--- src/rtl/magnitude_compare_unit_if.sv ---
// Operand/result bundle for the magnitude compare unit.
// Carries the parallel operands, cascade inputs, serial bits and all flag outputs.
interface magnitude_compare_unit_if #(
    parameter int BIT_LEN = 4
);
    logic [BIT_LEN-1:0] par_a;
    logic [BIT_LEN-1:0] par_b;
    logic               lgn_in;
    logic               e_in;
    logic               par_lgn_out;
    logic               par_e_out;
    logic               ser_a;
    logic               ser_b;
    logic               ser_lgn_out;
    logic               ser_e_out;

    modport master (
        output par_a,
        output par_b,
        output lgn_in,
        output e_in,
        output ser_a,
        output ser_b,
        input  par_lgn_out,
        input  par_e_out,
        input  ser_lgn_out,
        input  ser_e_out
    );

    modport slave (
        input  par_a,
        input  par_b,
        input  lgn_in,
        input  e_in,
        input  ser_a,
        input  ser_b,
        output par_lgn_out,
        output par_e_out,
        output ser_lgn_out,
        output ser_e_out
    );
endinterface

--- src/rtl/magnitude_compare_unit.sv ---
// Unsigned magnitude comparator: combinational cascadable BIT_LEN-wide path
// plus a registered bit-serial path.
// Ports: clk, reset (sync, active-high, serial path only),
//        bus (slave): par_a/par_b/lgn_in/e_in -> par_lgn_out/par_e_out,
//                     ser_a/ser_b -> ser_lgn_out/ser_e_out (registered).
// Build option: COMP_SERIAL_MSB_FIRST_EN selects MSB-first serial order
// (first differing bit locks the result); default is LSB-first.
module magnitude_compare_unit #(
    parameter int BIT_LEN = 4
) (
    input logic                          clk,
    input logic                          reset,
    magnitude_compare_unit_if.slave      bus
);

    logic [BIT_LEN-1:0] w_a;
    logic [BIT_LEN-1:0] w_b;
    logic               w_lgn;
    logic               w_e;
    logic               w_ser_diff;
    logic               r_ser_lgn;
    logic               r_ser_e;

    assign w_a = bus.par_a;
    assign w_b = bus.par_b;

    // Ripple from LSB to MSB: a differing bit overrides everything below it,
    // so the most significant differing bit decides. Equal words leave the
    // cascade inputs untouched, including the illegal (1,1) pair.
    always_comb begin
        w_lgn = bus.lgn_in;
        w_e   = bus.e_in;
        for (int i = 0; i < BIT_LEN; i++) begin
            if (w_a[i] != w_b[i]) begin
                w_lgn = w_a[i];
                w_e   = 1'b0;
            end
        end
    end

    assign bus.par_lgn_out = w_lgn;
    assign bus.par_e_out   = w_e;

    assign w_ser_diff = bus.ser_a ^ bus.ser_b;

    always_ff @(posedge clk) begin
        if (reset) begin
            r_ser_lgn <= 1'b0;
            r_ser_e   <= 1'b1;
        end else begin
`ifdef COMP_SERIAL_MSB_FIRST_EN
            // Only the first difference counts; later bits are less significant.
            if (r_ser_e && w_ser_diff) begin
                r_ser_lgn <= bus.ser_a;
                r_ser_e   <= 1'b0;
            end
`else
            // Each new bit outranks all history, so any difference overrides.
            if (w_ser_diff) begin
                r_ser_lgn <= bus.ser_a;
                r_ser_e   <= 1'b0;
            end
`endif
        end
    end

    assign bus.ser_lgn_out = r_ser_lgn;
    assign bus.ser_e_out   = r_ser_e;

endmodule

--- src/flat_wrapper.sv ---
// flat-port wrapper written by rule: the top's interface ports become plain ports
module magnitude_compare_unit_flat 
#(
    parameter int BIT_LEN = 4
)
  (clk, reset, bus_par_a, bus_par_b, bus_lgn_in, bus_e_in, bus_ser_a, bus_ser_b, bus_par_lgn_out, bus_par_e_out, bus_ser_lgn_out, bus_ser_e_out);
  magnitude_compare_unit_if #(.BIT_LEN(BIT_LEN)) bus_i ();
  input logic clk;
  input logic reset;
  input wire logic [$bits(bus_i.par_a)-1:0] bus_par_a;
  input wire logic [$bits(bus_i.par_b)-1:0] bus_par_b;
  input wire logic [$bits(bus_i.lgn_in)-1:0] bus_lgn_in;
  input wire logic [$bits(bus_i.e_in)-1:0] bus_e_in;
  input wire logic [$bits(bus_i.ser_a)-1:0] bus_ser_a;
  input wire logic [$bits(bus_i.ser_b)-1:0] bus_ser_b;
  output wire logic [$bits(bus_i.par_lgn_out)-1:0] bus_par_lgn_out;
  output wire logic [$bits(bus_i.par_e_out)-1:0] bus_par_e_out;
  output wire logic [$bits(bus_i.ser_lgn_out)-1:0] bus_ser_lgn_out;
  output wire logic [$bits(bus_i.ser_e_out)-1:0] bus_ser_e_out;
  assign bus_i.par_a = bus_par_a;
  assign bus_i.par_b = bus_par_b;
  assign bus_i.lgn_in = bus_lgn_in;
  assign bus_i.e_in = bus_e_in;
  assign bus_i.ser_a = bus_ser_a;
  assign bus_i.ser_b = bus_ser_b;
  assign bus_par_lgn_out = bus_i.par_lgn_out;
  assign bus_par_e_out = bus_i.par_e_out;
  assign bus_ser_lgn_out = bus_i.ser_lgn_out;
  assign bus_ser_e_out = bus_i.ser_e_out;
  magnitude_compare_unit #(.BIT_LEN(BIT_LEN)) u_core (.clk(clk), .reset(reset), .bus(bus_i));
endmodule
--- config.mk ---
export PLATFORM = asap7
export DESIGN_NAME = magnitude_compare_unit_flat
export DESIGN_NICKNAME = d
export VERILOG_FILES = /design/src/rtl/magnitude_compare_unit_if.sv /design/src/rtl/magnitude_compare_unit.sv /design/src/flat_wrapper.sv
export SDC_FILE = /design/constraint.sdc
export NUM_CORES = 1
export LEC_CHECK = 0
export BUFFER_PORTS_ARGS = -buffer_cell BUFx2_ASAP7_75t_R
export CORE_AREA = 1 1 5.1 5.3
export CORNER = BC
export DETAILED_ROUTE_END_ITERATION = 12
export DIE_AREA = 0 0 6.1 6.3
export PLACE_DENSITY = 0.41
export SLEW_MARGIN = 25
export SYNTH_ARGS = -nofsm -noshare
export SYNTH_HDL_FRONTEND = slang
export SYNTH_SLANG_ARGS = --single-unit
--- constraint.sdc ---
# times in ps, capacitances in fF
create_clock -name clk -period 90 [get_ports clk]
set_input_delay 18 -clock clk [delete_from_list [all_inputs] [get_ports clk]]
set_output_delay 18 -clock clk [all_outputs]
set_load 10 [all_outputs]
--- asap7_excerpts/config.mk ---
# Excerpt of asap7/config.mk
# The design's config.mk overrides what is set with ?=.
export DONT_USE_CELLS          = *x1p*_ASAP7* *xp*_ASAP7*
export DONT_USE_CELLS          += SDF* ICG*
export PLACE_DENSITY ?= 0.60
export MIN_ROUTING_LAYER       ?= M2
export MIN_CLK_ROUTING_LAYER   ?= M4
export MAX_ROUTING_LAYER       ?= M7
--- asap7_excerpts/tech.lef ---
# Excerpt of asap7/lef/asap7_tech_1x_201209.lef
LAYER M1
  TYPE ROUTING ;
  DIRECTION VERTICAL ;
  PITCH 0.036 ;
  WIDTH 0.018 ;
END M1
LAYER M2
  TYPE ROUTING ;
  DIRECTION HORIZONTAL ;
  WIDTH 0.018 ;
  PITCH 0.045 0.036 ;
END M2
LAYER M3
  TYPE ROUTING ;
  DIRECTION VERTICAL ;
  PITCH 0.036 ;
  WIDTH 0.018 ;
END M3
LAYER M4
  TYPE ROUTING ;
  DIRECTION HORIZONTAL ;
  PITCH 0.048 ;
  WIDTH 0.024 ;
END M4
LAYER M5
  TYPE ROUTING ;
  DIRECTION VERTICAL ;
  PITCH 0.048 ;
  WIDTH 0.024 ;
END M5
LAYER M6
  TYPE ROUTING ;
  DIRECTION HORIZONTAL ;
  PITCH 0.064 ;
  WIDTH 0.032 ;
END M6
LAYER M7
  TYPE ROUTING ;
  DIRECTION VERTICAL ;
  PITCH 0.064 ;
  WIDTH 0.032 ;
  TYPE ROUTING ;
  DIRECTION VERTICAL ;
END M7
# Excerpt of asap7/lef/asap7sc7p5t_28_R_1x_220121a.lef
SITE asap7sc7p5t
  CLASS CORE ;
  SIZE 0.054 BY 0.270 ;
END asap7sc7p5t
--- asap7_excerpts/setRC.tcl ---
# Excerpt of asap7/setRC.tcl
# Resistance in kohm and capacitance in fF, per um of wire. Final timing uses extracted values instead.
set_layer_rc -layer M2 -resistance 4.62311E-02 -capacitance 1.84542E-01
set_layer_rc -layer M3 -resistance 3.63251E-02 -capacitance 1.53955E-01
set_layer_rc -layer M4 -resistance 2.03083E-02 -capacitance 1.89434E-01
set_layer_rc -layer M5 -resistance 1.93005E-02 -capacitance 1.71593E-01
set_layer_rc -layer M6 -resistance 1.18619E-02 -capacitance 1.76146E-01
set_layer_rc -layer M7 -resistance 1.25311E-02 -capacitance 1.47030E-01
set_wire_rc -signal -resistance 3.23151E-02 -capacitance 1.73323E-01
set_wire_rc -clock -resistance 5.13971E-02 -capacitance 1.44549E-01
--- asap7_excerpts/cells.lib ---
/* Parts of the Liberty data used for synthesis and timing (excerpt, values as in the source).
   Cells: for some kinds of gate, the type with the most instances after synthesis of the first run.
   Some cells of the worst setup path after synthesis of the first run are included. Some of that
   path's arcs have their delay table, with only the index points near the path's slews and loads.
   Of an arc's conditions, only those that set its delay on the path are kept. Further tables are
   examples, with their first few index points only. Units and nominal conditions, the same in each
   file, are given once. Everything else is left out. */
/* asap7/lib/NLDM/asap7sc7p5t_AO_RVT_FF_nldm_211120.lib.gz */
library (asap7sc7p5t_AO_RVT_FF_nldm_211120) {
  delay_model : table_lookup;
  capacitive_load_unit (1,ff);
  leakage_power_unit : "1pW";
  time_unit : "1ps";
  voltage_unit : "1V";
  input_threshold_pct_fall : 50;
  input_threshold_pct_rise : 50;
  nom_temperature : 0;
  nom_voltage : 0.77;
  output_threshold_pct_fall : 50;
  output_threshold_pct_rise : 50;
  slew_lower_threshold_pct_fall : 10;
  slew_lower_threshold_pct_rise : 10;
  slew_upper_threshold_pct_fall : 90;
  slew_upper_threshold_pct_rise : 90;
  operating_conditions (PVT_0P77V_0C) {
    process : 1;
    temperature : 0;
    voltage : 0.77;
  }
  power_lut_template (power_template_7x7_x1) {
    variable_1 : input_transition_time;
    variable_2 : total_output_net_capacitance;
  }
  cell (AO21x1_ASAP7_75t_R) {
    area : 0.08748;
    leakage_power () {
      value : 82.0151;
    }
    pin (Y) {
      direction : output;
      function : "(A1 * A2) + (B)";
      internal_power () {
        related_pin : "B";
        when : "(!A1 * !A2)";
        rise_power (power_template_7x7_x1) {
          index_1 ("5, 10");
          index_2 ("0.72, 1.44, 2.88");
          values ( \
            "0.124563, 0.130423, 0.135505", \
            "0.118582, 0.123404, 0.128664" \
          );
        }
      }
    }
    pin (A1) {
      direction : input;
      capacitance : 0.620008;
    }
    pin (A2) {
      direction : input;
      capacitance : 0.634173;
    }
    pin (B) {
      direction : input;
      capacitance : 0.634463;
    }
  }
}
/* asap7/lib/NLDM/asap7sc7p5t_INVBUF_RVT_FF_nldm_220122.lib.gz */
library (asap7sc7p5t_INVBUF_RVT_FF_nldm_211120) {
  lu_table_template (delay_template_7x7_x1) {
    variable_1 : input_net_transition;
    variable_2 : total_output_net_capacitance;
  }
  cell (INVx1_ASAP7_75t_R) {
    area : 0.04374;
    leakage_power () {
      value : 32.6162;
    }
    pin (Y) {
      direction : output;
      function : "!A";
      timing () {
        related_pin : "A";
        timing_sense : negative_unate;
        timing_type : combinational;
        cell_fall (delay_template_7x7_x1) {
          index_1 ("5, 10");
          index_2 ("0.72, 1.44");
          values ( \
            "4.69356, 6.37879", \
            "5.91043, 7.93671" \
          );
        }
      }
    }
    pin (A) {
      direction : input;
      capacitance : 0.683716;
    }
  }
}
/* asap7/lib/NLDM/asap7sc7p5t_OA_RVT_FF_nldm_211120.lib.gz */
library (asap7sc7p5t_OA_RVT_FF_nldm_211120) {
  lu_table_template (delay_template_7x7_x1) {
    variable_1 : input_net_transition;
    variable_2 : total_output_net_capacitance;
  }
  cell (OA22x2_ASAP7_75t_R) {
    area : 0.1458;
    leakage_power () {
      value : 128.565;
    }
    pin (Y) {
      direction : output;
      function : "(A1 * B1) + (A1 * B2) + (A2 * B1) + (A2 * B2)";
      timing () {
        related_pin : "B2";
        timing_sense : positive_unate;
        timing_type : combinational;
        when : "(A1 * A2 * !B1)";
        cell_fall (delay_template_7x7_x1) {
          index_1 ("5, 10");
          index_2 ("1.44, 2.88, 5.76");
          values ( \
            "18.8351, 21.3422, 25.4954", \
            "20.2294, 22.743, 26.9007" \
          );
        }
      }
    }
    pin (A1) {
      direction : input;
      capacitance : 0.610814;
    }
    pin (A2) {
      direction : input;
      capacitance : 0.649591;
    }
    pin (B1) {
      direction : input;
      capacitance : 0.563203;
    }
    pin (B2) {
      direction : input;
      capacitance : 0.618206;
    }
  }
}
/* asap7/lib/NLDM/asap7sc7p5t_SIMPLE_RVT_FF_nldm_211120.lib.gz */
library (asap7sc7p5t_SIMPLE_RVT_FF_nldm_250407) {
  lu_table_template (delay_template_7x7) {
    variable_1 : input_net_transition;
    variable_2 : total_output_net_capacitance;
  }
  cell (NAND2x1_ASAP7_75t_R) {
    area : 0.08748;
    pin (Y) {
      direction : output;
      function : "(!A) + (!B)";
      timing () {
        related_pin : "A";
        timing_sense : negative_unate;
        timing_type : combinational;
        cell_rise (delay_template_7x7) {
          index_1 ("10, 20, 40");
          index_2 ("0.72, 1.44, 2.88");
          values ( \
            "9.39398, 11.4082, 15.3268", \
            "12.2943, 14.6909, 18.764", \
            "16.4925, 19.5726, 24.8797" \
          );
        }
      }
    }
    pin (A) {
      direction : input;
      capacitance : 1.07898;
    }
    pin (B) {
      direction : input;
      capacitance : 1.08055;
    }
  }
  cell (NOR3x1_ASAP7_75t_R) {
    area : 0.16038;
    pin (Y) {
      direction : output;
      function : "(!A * !B * !C)";
      timing () {
        related_pin : "C";
        timing_sense : negative_unate;
        timing_type : combinational;
        cell_fall (delay_template_7x7) {
          index_1 ("5, 10, 20");
          index_2 ("2.88, 5.76, 11.52");
          values ( \
            "14.909, 21.8087, 35.3605", \
            "16.4296, 23.3485, 36.9095", \
            "19.5794, 26.5266, 40.0999" \
          );
        }
      }
    }
    pin (A) {
      direction : input;
      capacitance : 1.43523;
    }
    pin (B) {
      direction : input;
      capacitance : 1.39649;
    }
    pin (C) {
      direction : input;
      capacitance : 1.3572;
    }
  }
}
/* asap7/lib/NLDM/asap7sc7p5t_SEQ_RVT_FF_nldm_220123.lib */
library (asap7sc7p5t_SEQ_RVT_FF_nldm_220123) {
  power_lut_template (passive_power_template_7x1) {
    variable_1 : input_transition_time;
  }
  cell (DFFHQNx1_ASAP7_75t_R) {
    area : 0.2916;
    leakage_power () {
      value : 150.698;
    }
    pin (QN) {
      direction : output;
      function : "IQN";
    }
    pin (CLK) {
      direction : input;
      capacitance : 0.52201;
      internal_power () {
        when : "(!D * !QN)";
        fall_power (passive_power_template_7x1) {
          index_1 ("5, 10");
          values ( \
            "0.729938, 0.724046" \
          );
        }
      }
    }
    pin (D) {
      direction : input;
      capacitance : 0.62135;
    }
    ff (IQN,IQNN) {
      clocked_on : "CLK";
      next_state : "!D";
    }
  }
}
**Word level (Yosys, flattened, before mapping)**

Cells that the tools add are included.

- Equal/unequal tests: 4
- Muxes and demuxes: 8
- Bitwise logic cells: 1

Operator list:

| cell | count |
|---|---|
| $mux 1 | 8 |
| $ne 1x1->1 | 4 |
| $xor 1x1->1 | 1 |

- Flip-flop bits (word level): 2
- Input port bits: 14
- Output and inout bits: 4
- Logic and storage cells: 15

**Depth between registers and ports, before layout**

Gate-level depths: netlist of the first run.

- Depth after elaboration: 5
- Depth in mapped cells: 4
- Mapped depth without buffers: 4

**Worst setup path after synthesis of the first run**

Ideal clock, no wire load.

- Path kind: input-to-output
- Start: input port bus_par_b[2]
- End: output port bus_par_e_out
- Arrival time: 89.0 ps
- Data required time: 72.0 ps
- Path slack: -17.0 ps
- Cell stages on the path: 4
- Buffers on the path: 0
- Path through: INVx1 > OA22x2 > NAND2x1 > NOR3x1

- Word-level cells in the longest chain between the ends: 3

Ends and longest elaborated chain:

| item | line | text |
|---|---|---|
| start, declared | flat_wrapper.sv:11 | `input wire logic [$bits(bus_i.par_b)-1:0] bus_par_b;` |
| $ne 1x1->1 | magnitude_compare_unit.sv:34 | `if (w_a[i] != w_b[i]) begin` |
| $mux 1 (2 in series) | magnitude_compare_unit.sv:34 |  |
| end, declared | flat_wrapper.sv:17 | `output wire logic [$bits(bus_i.par_e_out)-1:0] bus_par_e_out;` |

Every way passes these cells.

**Final worst setup path of the first run**

- Start: input port bus_par_b[3]
- End: output port bus_par_lgn_out

- Word-level cells in the longest chain between the ends: 2

Ends and longest elaborated chain:

| item | line | text |
|---|---|---|
| $ne 1x1->1 | magnitude_compare_unit.sv:34 |  |
| $mux 1 | magnitude_compare_unit.sv:34 |  |
| end, declared | flat_wrapper.sv:16 | `output wire logic [$bits(bus_i.par_lgn_out)-1:0] bus_par_lgn_out;` |

Every way passes these cells.

**The excerpt's cells in the synthesized netlist of the first run**

Cells by type:

| library cell | count | total area (sq um) |
|---|---|---|
| INVx1 | 6 | 0.262 |
| AO21x1 | 4 | 0.350 |
| DFFHQNx1 | 2 | 0.583 |
| OA22x2 | 2 | 0.292 |
| NOR3x1 | 1 | 0.160 |
| NAND2x1 | 1 | 0.087 |
| other types (7) | 8 | 0.860 |
| all cells | 24 | 2.595 |

**Slew, load and delay along the worst setup path after synthesis of the first run**

Ideal clock, no wire load.

- Path kind: input-to-output
- Input arrival: 18.0 ps

Arc by arc:

| library cell | timing arc | edges | input slew (ps) | fanout | output load (fF) | arc delay (ps) |
|---|---|---|---|---|---|---|
| INVx1 | A->Y | rise->fall | 0.0 | 2 | 1.21 | 4.4 |
| OA22x2 | B2->Y | fall->fall | 6.5 | 3 | 2.33 | 20.8 |
| NAND2x1 | A->Y | fall->rise | 10.9 | 1 | 1.30 | 11.3 |
| NOR3x1 | C->Y | rise->fall | 13.7 | 1 | 10.00 | 34.5 |

- Arrival time: 89.0 ps
- Data required time: 72.0 ps
- Path slack: -17.0 ps

==> results of run 1 <==
[final timing paths]
check	startpoint	endpoint	slack [ps]	cells past startpoint
max reg2reg	u_core.bus.ser_lgn_out	u_core.bus.ser_lgn_out	13	2
max	bus_par_b[3]	bus_par_lgn_out	-31	5
min reg2reg	u_core.bus.ser_e_out	u_core.bus.ser_e_out	47	2
min	reset	u_core.bus.ser_lgn_out	4	2
[state kept, by name (all words and copies together), names as in the netlist]
name,flops
u_core.bus.ser_e_out,1
u_core.bus.ser_lgn_out,1
[through the flow]
stage | instances | hold WS, ps | TNS, ps | worst slack [ps] | power (mW)
after floorplan | 24 | 14.3 | -24.4 | -15.5 | 0.0884
after global placement | 71 | 28.1 | -86.3 | -45.8 | 0.113
after detailed placement | 71 | 28.4 | -86.0 | -45.9 | 0.113
after CTS | 74 | 3.43 | -91.2 | -30.6 | 0.193
after global routing | 74 | 3.68 | -102 | -32.6 | 0.198
final | 74 | 3.56 | -90.9 | -31.0 | 0.192
[Yosys cell counts (all sizes together)]
library cell  instances  area [um2]
AND3                  1      0.0875
AO21                  4       0.350
AO222                 1       0.175
DFFHQN                2       0.583
INV                   8       0.379
MAJ                   1       0.131
NAND2                 1      0.0875
NOR2                  1      0.0875
NOR3                  1       0.160
OA21                  1       0.102
OA22                  2       0.292
XNOR2                 1       0.160
[kinds of logic after synthesis]
family	Yosys count
xor+xnor	1
flops	2
fa+ha+maj	1
simple gates	4
buf+inv	8
compound gates	8
[final cells by class]
cell class                 count  area (um2)  area share (%)
timing repair buffer          17        2.04            34.1
multi-input combinational     14        1.76            29.4
tap                           30       0.875            14.6
sequential                     2       0.583            9.73
inverter                       8       0.510            8.52
clock buffer                   3       0.219            3.65
[repair_timing]
action                     CTS  global route
resized for setup           28             0
setup endpoints to repair    4             4
pin swaps                    5             2
[power by group]
part	switching, mW	total, mW	leakage, nW	internal [mW]
Clock	0.0177	0.0612	0.130	0.0435
Combinational	0.0439	0.0923	3.07	0.0484
Sequential	0.00139	0.0382	0.305	0.0369
Total	0.0630	0.192	3.51	0.129
[routing by layer]
layer / up-vias / share of wire [%] / global-route usage, %
M1: 119 / - / -
M2: 133 / 31 / 4.58
M5: 0 / 9.7 / 2.07
M6: 0 / 0 / 0
M3: 18 / 47 / 5.04
M4: 10 / 9.7 / 1.26
M7: - / 0 / 0
==> metrics.cfg, run 1 <==
[power_and_ir_drop]
power_leakage_nw = 3.51
vdd_ir_drop_max_v = 0.00451
power.density_mw_per_mm2 = 32000

[clock_network]
cts_tree = built
holdBufCountCts = 0
clk_pin_slew_ps = 5
clk_latency_ps = 24
cts_max_path_buffers = 2
postCtsSetupRepairBufs = 0
ctsRootBufferMaster = BUFx2
cts_htree_levels = 1
cts_made_buffers = 3
cts_num_sinks = 2

[synthesis]
synthAdderAreaFrac_pct = 5.06
syn_inst = 24
syn_avg_cell_area_um2 = 0.108
synth_compound_area_share_pct = 35.4
yosys.area_share.xor_xnor_pct = 6.18
yosys_register_bits = 2
yosys_warnings = 1
ys_seq_area_share_pct = 22.5
synthDistinctLibCells = 13
netlist_area_um2 = 2.60
synth_nets = 38
synth_comb_area_leader = compound AO/OA/AOI/OAI gates
synth_simple_gate_area_share_pct = 16.3

[setup_path]
slowest_stage = AO222x2
cp-start-kind = input pin
crit_type = in -> out
endpoint_kind = output pin
cp_top_family = compound AO/OA/AOI/OAI gates
arrival_ps = 103
cp.required_ps = 72
cp.buffers_inverters = 3
cpPeakStageDelay_ps = 34
cp_max_fo = 3
cp_cell_sequence = BUFx12f -> INVx4 -> AO222x2 -> OA21x2 -> BUFx6f

[grt]
grt_max_degree = 4
grtUsageTotal_pct = 2.63
first_global_vias = 329
grt_pass1_wl_um = 129
grt-ovfl-total = 0

[place]
hpwl_um = 63
io_buffers = 17
gp_congestion = 0.489
place_area_um2 = 4.94

[routing]
wl_m2_um = 22
dr_wl_m3_um = 34
via_per_inst = 3.78
drtPass1Iterations = 2
antenna_left = 0
drc = 0
drt-total-wl_um = 72
dr_wl_m4_um = 7
drt_iter0_drc = 8
wl_per_cell_um = 0.973
vias = 280

[cells_and_area]
fillers = 92
final_common_cell = BUFx2
drive_gt1_share_pct = 72.7
mostFrequentLayoutCells = 11 x BUFx2, 5 x BUFx6f, 4 x AO21x1, 3 x INVx1
diodes = 0
area_growth_pct = 131
fin_nets = 60
fin_util_pct = 36.5
final_area_um2 = 5.99

[timing]
slew_viol_final = 0
clock_skew_ps = 0
hold_viol_final = 0
rsz0062_at_grt = true
post-route-period-util_pct = 134
maxSlewHeadroom_pct = 93.4
worst-slew-pin-transition_ps = 21.3
worst_slack_ps = -31.0
finalCriticalPeriod_ps = 121
max_freq_ghz = 8.27
setup-violations-final = 4

[run_status]
status = finished with violations
violations = negative setup slack

[floorplan]
fp.dieW_um = 6.10
fp.dieH_um = 6.30
die_area_um2 = 38.4
ios = 18
num_rows = 15
core_um2 = 16.4
start_util_pct = 15.8

[min_path]
holdCritPathClass = in -> reg

[run]
maxCapViolCount = 0

No activity file was read; power rests on OpenSTA's default activity.
==> run 2, diff against run 1 <==
--- a/config.mk
+++ b/config.mk
@@ -11,6 +11,7 @@
 export DETAILED_ROUTE_END_ITERATION = 12
 export DIE_AREA = 0 0 6.1 6.3
 export PLACE_DENSITY = 0.41
+export RECOVER_POWER = 100
 export SLEW_MARGIN = 25
 export SYNTH_ARGS = -nofsm -noshare
 export SYNTH_HDL_FRONTEND = slang
==> run 2 against run 1 <==
Against the previous run: register-to-register slack hardly changed; via count is the same; flip-flop and latch count did not move; clock skew stayed put; the run still ends with negative setup slack unresolved; global-route usage is the same; total power is 0.26% lower; sequential share of layout area barely moved.
==> metrics.cfg, run 2 (synthesis gave the netlist of run 1 again) <==
[routing]
via_per_inst = 3.78  ; unchanged
drt_iter0_drc = 8  ; unchanged
drtPass1Iterations = 2  ; unchanged
drc = 0  ; unchanged
vias = 280  ; unchanged
wl_per_cell_um = 0.973  ; unchanged
antenna_left = 0  ; unchanged
drt-total-wl_um = 72  ; unchanged

[run_status]
violations = negative setup slack
status = finished with violations

[grt]
grt-ovfl-total = 0  ; unchanged
grt_max_degree = 4  ; unchanged
first_global_vias = 329  ; unchanged
grtUsageTotal_pct = 2.63  ; unchanged
grt_pass1_wl_um = 129  ; unchanged

[timing]
setup_tns_ps = -91.6  ; -0.690 ps
finalCriticalPeriod_ps = 121  ; unchanged
maxSlewHeadroom_pct = 93.4  ; unchanged
hold_viol_final = 0  ; unchanged
worst-slew-pin-transition_ps = 21.3  ; unchanged
post-route-period-util_pct = 134  ; unchanged
worst_slack_ps = -31.0  ; unchanged
hold_slack_ps = 3.56  ; unchanged
setup-violations-final = 4  ; unchanged
slew_viol_final = 0  ; unchanged
clock_skew_ps = 0  ; unchanged
rsz0062_at_grt = true
max_freq_ghz = 8.27  ; unchanged

[place]
gp_congestion = 0.489  ; unchanged
hpwl_um = 63  ; unchanged
place_area_um2 = 4.94  ; unchanged
io_buffers = 17  ; unchanged
pre_cts_ws_ps = -45.9  ; unchanged

[power_and_ir_drop]
power_leakage_nw = 3.48  ; -0.64%
vdd_ir_drop_max_v = 0.00451  ; about the same
power.density_mw_per_mm2 = 32000  ; about the same

[floorplan]
ios = 18  ; unchanged
fp.dieW_um = 6.10  ; unchanged
fp.dieH_um = 6.30  ; unchanged
core_um2 = 16.4  ; unchanged
start_util_pct = 15.8  ; unchanged
die_area_um2 = 38.4  ; unchanged
num_rows = 15  ; unchanged

[cells_and_area]
area_growth_pct = 130
fillers = 93  ; +1.1%
drive_gt1_share_pct = 70.5  ; -2.3 points
diodes = 0  ; unchanged
final_common_cell = BUFx2
final_area_um2 = 5.98  ; -0.24%
mostFrequentLayoutCells = 11 x BUFx2, 5 x BUFx6f, 4 x INVx1, 4 x AO21x1
fin_util_pct = 36.4  ; -0.089 points
fin_nets = 60  ; unchanged

[setup_path]
arrival_ps = 103  ; about the same
cpPeakStageDelay_ps = 34  ; about the same
cp_cell_sequence = BUFx12f -> INVx4 -> AO222x2 -> OA21x2 -> BUFx6f
slowest_stage = AO222x2
endpoint_kind = output pin
cp_max_fo = 3  ; unchanged
cp-start-kind = input pin
cp.required_ps = 72  ; about the same
crit_type = in -> out

[clock_network]
cts_max_path_buffers = 2  ; unchanged
cts_tree = built
cts_made_buffers = 3  ; unchanged
cts_num_sinks = 2  ; unchanged
ctsRootBufferMaster = BUFx2
clk_latency_ps = 24  ; about the same
holdBufCountCts = 0  ; unchanged
cts_htree_levels = 1  ; unchanged
clk_pin_slew_ps = 5  ; about the same

[run]
maxCapViolCount = 0  ; unchanged

[min_path]
holdCritPathClass = in -> reg

[run 2: area by class of cell]
class	count	area (um2)	area share, %
flip-flops and latches	2	0.583	9.76
multi-input cells	14	1.76	29.5
clock buffers	3	0.219	3.66
repair buffers	17	2.04	34.1
well taps	30	0.875	14.6
inverters	8	0.496	8.29
[run 2: per-stage QoR]
step | instances | power, mW
after CTS | 74 | 0.193
after global routing | 74 | 0.197
after detailed placement | 71 | 0.113
after global placement | 71 | 0.113
final | 74 | 0.191
after floorplan | 24 | 0.0884
[run 2: final timing paths]
kind / from / endpoint / slack (ps) / depth (start not counted)
hold reg to reg: u_core.bus.ser_e_out / u_core.bus.ser_e_out / 48 / 2
setup reg to reg: u_core.bus.ser_lgn_out / u_core.bus.ser_lgn_out / 13 / 2
setup / recovery: bus_par_b[3] / bus_par_lgn_out / -31 / 5
hold / removal: reset / u_core.bus.ser_lgn_out / 4 / 2
[run 2: timing repair]
| action | 4_1_cts | 5_1_grt |
|---|---|---|
| pin swaps | 5 | 2 |
| gates resized for setup | 28 | 0 |
| setup endpoints to repair | 4 | 4 |
| setup buffers | 0 | 0 |
[run 2: power breakdown]
part / switching (mW) / total (mW) / internal [mW]
clock: 0.0177 / 0.0612 / 0.0435
sequential: 0.00102 / 0.0379 / 0.0369
combinational: 0.0439 / 0.0922 / 0.0483
[run 2: critical path, delay by kind of cell]
family	cells	cell delay (ps)
AOI/OAI and AO/OA	2	53
buffers and inverters	3	29
[run 2: layer usage]
metal	routed length (um)	track usage, %	up-vias
M7	0	0	-
M6	0	0	0
M5	7	2.07	0
M4	7	1.26	10
M3	34	5.04	18
M2	22	4.58	133
M1	-	-	119
==> run 3, diff against run 2 <==
--- a/config.mk
+++ b/config.mk
@@ -10,7 +10,8 @@
 export CORNER = BC
 export DETAILED_ROUTE_END_ITERATION = 12
 export DIE_AREA = 0 0 6.1 6.3
-export PLACE_DENSITY = 0.41
+export GPL_TIMING_DRIVEN = 0
+export PLACE_DENSITY = 0.4
 export RECOVER_POWER = 100
 export SLEW_MARGIN = 25
 export SYNTH_ARGS = -nofsm -noshare
==> constraint.sdc (replaced) <==
# times in ps, capacitances in fF
create_clock -name clk -period 120 [get_ports clk]
set_input_delay 24 -clock clk [delete_from_list [all_inputs] [get_ports clk]]
set_output_delay 24 -clock clk [all_outputs]
set_load 10 [all_outputs]
==> run 3 against run 2 <==
Against the previous run: count of clock-buffer cells in the layout did not move; the run still ends with negative setup slack unresolved; final area is 4.1% lower; largest power group unchanged; via count rose by 1.4%; worst setup slack better by 19 ps; first-iteration DRC count decreased by 50%; combinational power is 30% lower.
==> metrics.cfg, run 3 (synthesis gave the netlist of run 1 again) <==
[run_status]
violations = negative setup slack
status = finished with violations

[min_path]
holdCritPathClass = in -> reg
holdCritStartpoint = reset
min_to = u_core.bus.ser_lgn_out
hold_depth = 2  ; unchanged

[timing]
post-route-period-util_pct = 110
max_freq_ghz = 7.58
worst_slack_ps = -12.0  ; +19.0 ps
slew_viol_final = 0  ; unchanged
hold_viol_final = 0  ; unchanged
setup-violations-final = 2  ; -2
maxSlewHeadroom_pct = 92.2  ; -1.2 points
finalCriticalPeriod_ps = 132
setup_tns_ps = -17.0  ; +74.6 ps
worst-slew-pin-transition_ps = 25.0  ; +3.77 ps
rsz0062_at_grt = true
clock_skew_ps = 0  ; unchanged

[grt]
grtUsageTotal_pct = 2.60  ; -0.037 points
grt_pass1_wl_um = 119  ; -7.8%
grt_max_degree = 4  ; unchanged
first_global_vias = 294  ; -11%
grt-ovfl-total = 0  ; unchanged

[clock_network]
cts_num_sinks = 2  ; unchanged
cts_htree_levels = 1  ; unchanged
clk_pin_slew_ps = 5  ; about the same
cts_made_buffers = 3  ; unchanged
clk_latency_ps = 24  ; about the same
cts_tree = built
cts_max_path_buffers = 2  ; unchanged
holdBufCountCts = 0  ; unchanged
ctsRootBufferMaster = BUFx2

[setup_path]
reg2regPathDepth = 2  ; unchanged
arrival_ps = 108  ; +5 ps
rrSetupSlack_ps = 43  ; +30 ps
cp.required_ps = 96  ; +24 ps
r2r_start = u_core.bus.ser_lgn_out
r2r_end = u_core.bus.ser_lgn_out
crit_type = in -> out
endpoint_kind = output pin
cp_max_fo = 3  ; unchanged
cp-start-kind = input pin

[floorplan]
die_area_um2 = 38.4  ; unchanged
fp.dieW_um = 6.10  ; unchanged
start_util_pct = 15.8  ; unchanged
ios = 18  ; unchanged
core_um2 = 16.4  ; unchanged
fp.dieH_um = 6.30  ; unchanged
num_rows = 15  ; unchanged

[routing]
drt_iter0_drc = 4  ; -4
dr_wl_m3_um = 30  ; -12%
drtPass1Iterations = 2  ; unchanged
dr_wl_m4_um = 18  ; +160%
wl_per_cell_um = 1.05  ; +8.3%
drt-total-wl_um = 78  ; +8.3%
antenna_left = 0  ; unchanged
wl_m2_um = 28  ; +27%
vias = 284  ; +1.4%
via_per_inst = 3.84  ; +1.4%
drc = 0  ; unchanged

[place]
io_buffers = 17  ; unchanged
place_area_um2 = 4.71  ; -4.7%
hpwl_um = 60.7  ; -3.7%
gp_congestion = 0.459  ; -6.2%
pre_cts_ws_ps = -24.4  ; +21.5 ps

[power_and_ir_drop]
switchingPower_mw = 0.0449  ; -28%
power_frac_clock_pct = 33.1  ; +1.1 points
vdd_ir_drop_max_v = 0.00325  ; -28%
power_frac_comb_pct = 46.5  ; -1.7 points
switching_share_pct = 32.2  ; -0.49 points
power_leakage_nw = 3.30  ; -5.4%
p_total_mw = 0.139  ; -27%
power.internal_mw = 0.0942  ; -27%
power_frac_seq_pct = 20.4  ; +0.6 points
power.density_mw_per_mm2 = 24300  ; -24%

[run]
maxCapViolCount = 0  ; unchanged

[cells_and_area]
diodes = 0  ; unchanged
mostFrequentLayoutCells = 12 x BUFx2, 4 x INVx1, 4 x AO21x1, 4 x BUFx6f
area_growth_pct = 121
fin_nets = 60  ; unchanged
final_area_um2 = 5.73  ; -4.1%
drive_gt1_share_pct = 68.2  ; -2.3 points
final_common_cell = BUFx2

[run 3: metal layers]
layer	part of all wire, %	global-route usage, %
M7	0	0
M6	0	0
M5	0	1.31
M4	23	2.06
M3	38	4.56
M2	36	5.00
[run 3: repair_timing]
item                       CTS  global route
resized for setup           26             3
setup endpoints to repair    2             4
setup buffers                0             0
pin swaps                    6             3
[run 3: layout make-up]
class / count / area (um2)
well taps: 30 / 0.875
flip-flops and latches: 2 / 0.583
fillers: 94 / 10.7
clock buffers: 3 / 0.219
inverters: 8 / 0.481
multi-input cells: 14 / 1.63
repair buffers: 17 / 1.94
[run 3: worst max path at each step]
stage                 start         endpoint  slack (ps)  cells past startpoint
6_report       bus_par_b[3]  bus_par_lgn_out         -12                      6
2_1_floorplan  bus_par_b[2]    bus_par_e_out           1                      4
3_3_place_gp   bus_par_b[3]  bus_par_lgn_out         -26                      6
4_1_cts        bus_par_b[3]  bus_par_lgn_out         -12                      6
3_5_place_dp   bus_par_b[3]  bus_par_lgn_out         -24                      6
5_1_grt        bus_par_b[3]  bus_par_lgn_out         -14                      6
[run 3: power by group through the flow]
stage | registers [mW] | clock network, mW | logic [mW]
after floorplan | 0.0286 | 0 | 0.0350
after global routing | 0.0285 | 0.0490 | 0.0665
after global placement | 0.0288 | 0 | 0.0527
after detailed placement | 0.0287 | 0 | 0.0522
final | 0.0284 | 0.0461 | 0.0646
after CTS | 0.0284 | 0.0466 | 0.0637
[run 3: worst max-delay path, cell delays in order]
cell     delay [ps]
BUFx12f          10
INVx5             4
OA22x2           18
AND3x1           18
OA21x2           16
BUFx6f           16
[run 3: through the flow]
step	util, %	instances	hold WS (ps)
6_report	34.9	74	8.94
5_1_grt	34.9	74	8.33
4_1_cts	34.6	74	8.82
3_5_place_dp	28.7	71	34.0
3_3_place_gp	28.7	71	34.2
2_1_floorplan	-	24	20.3
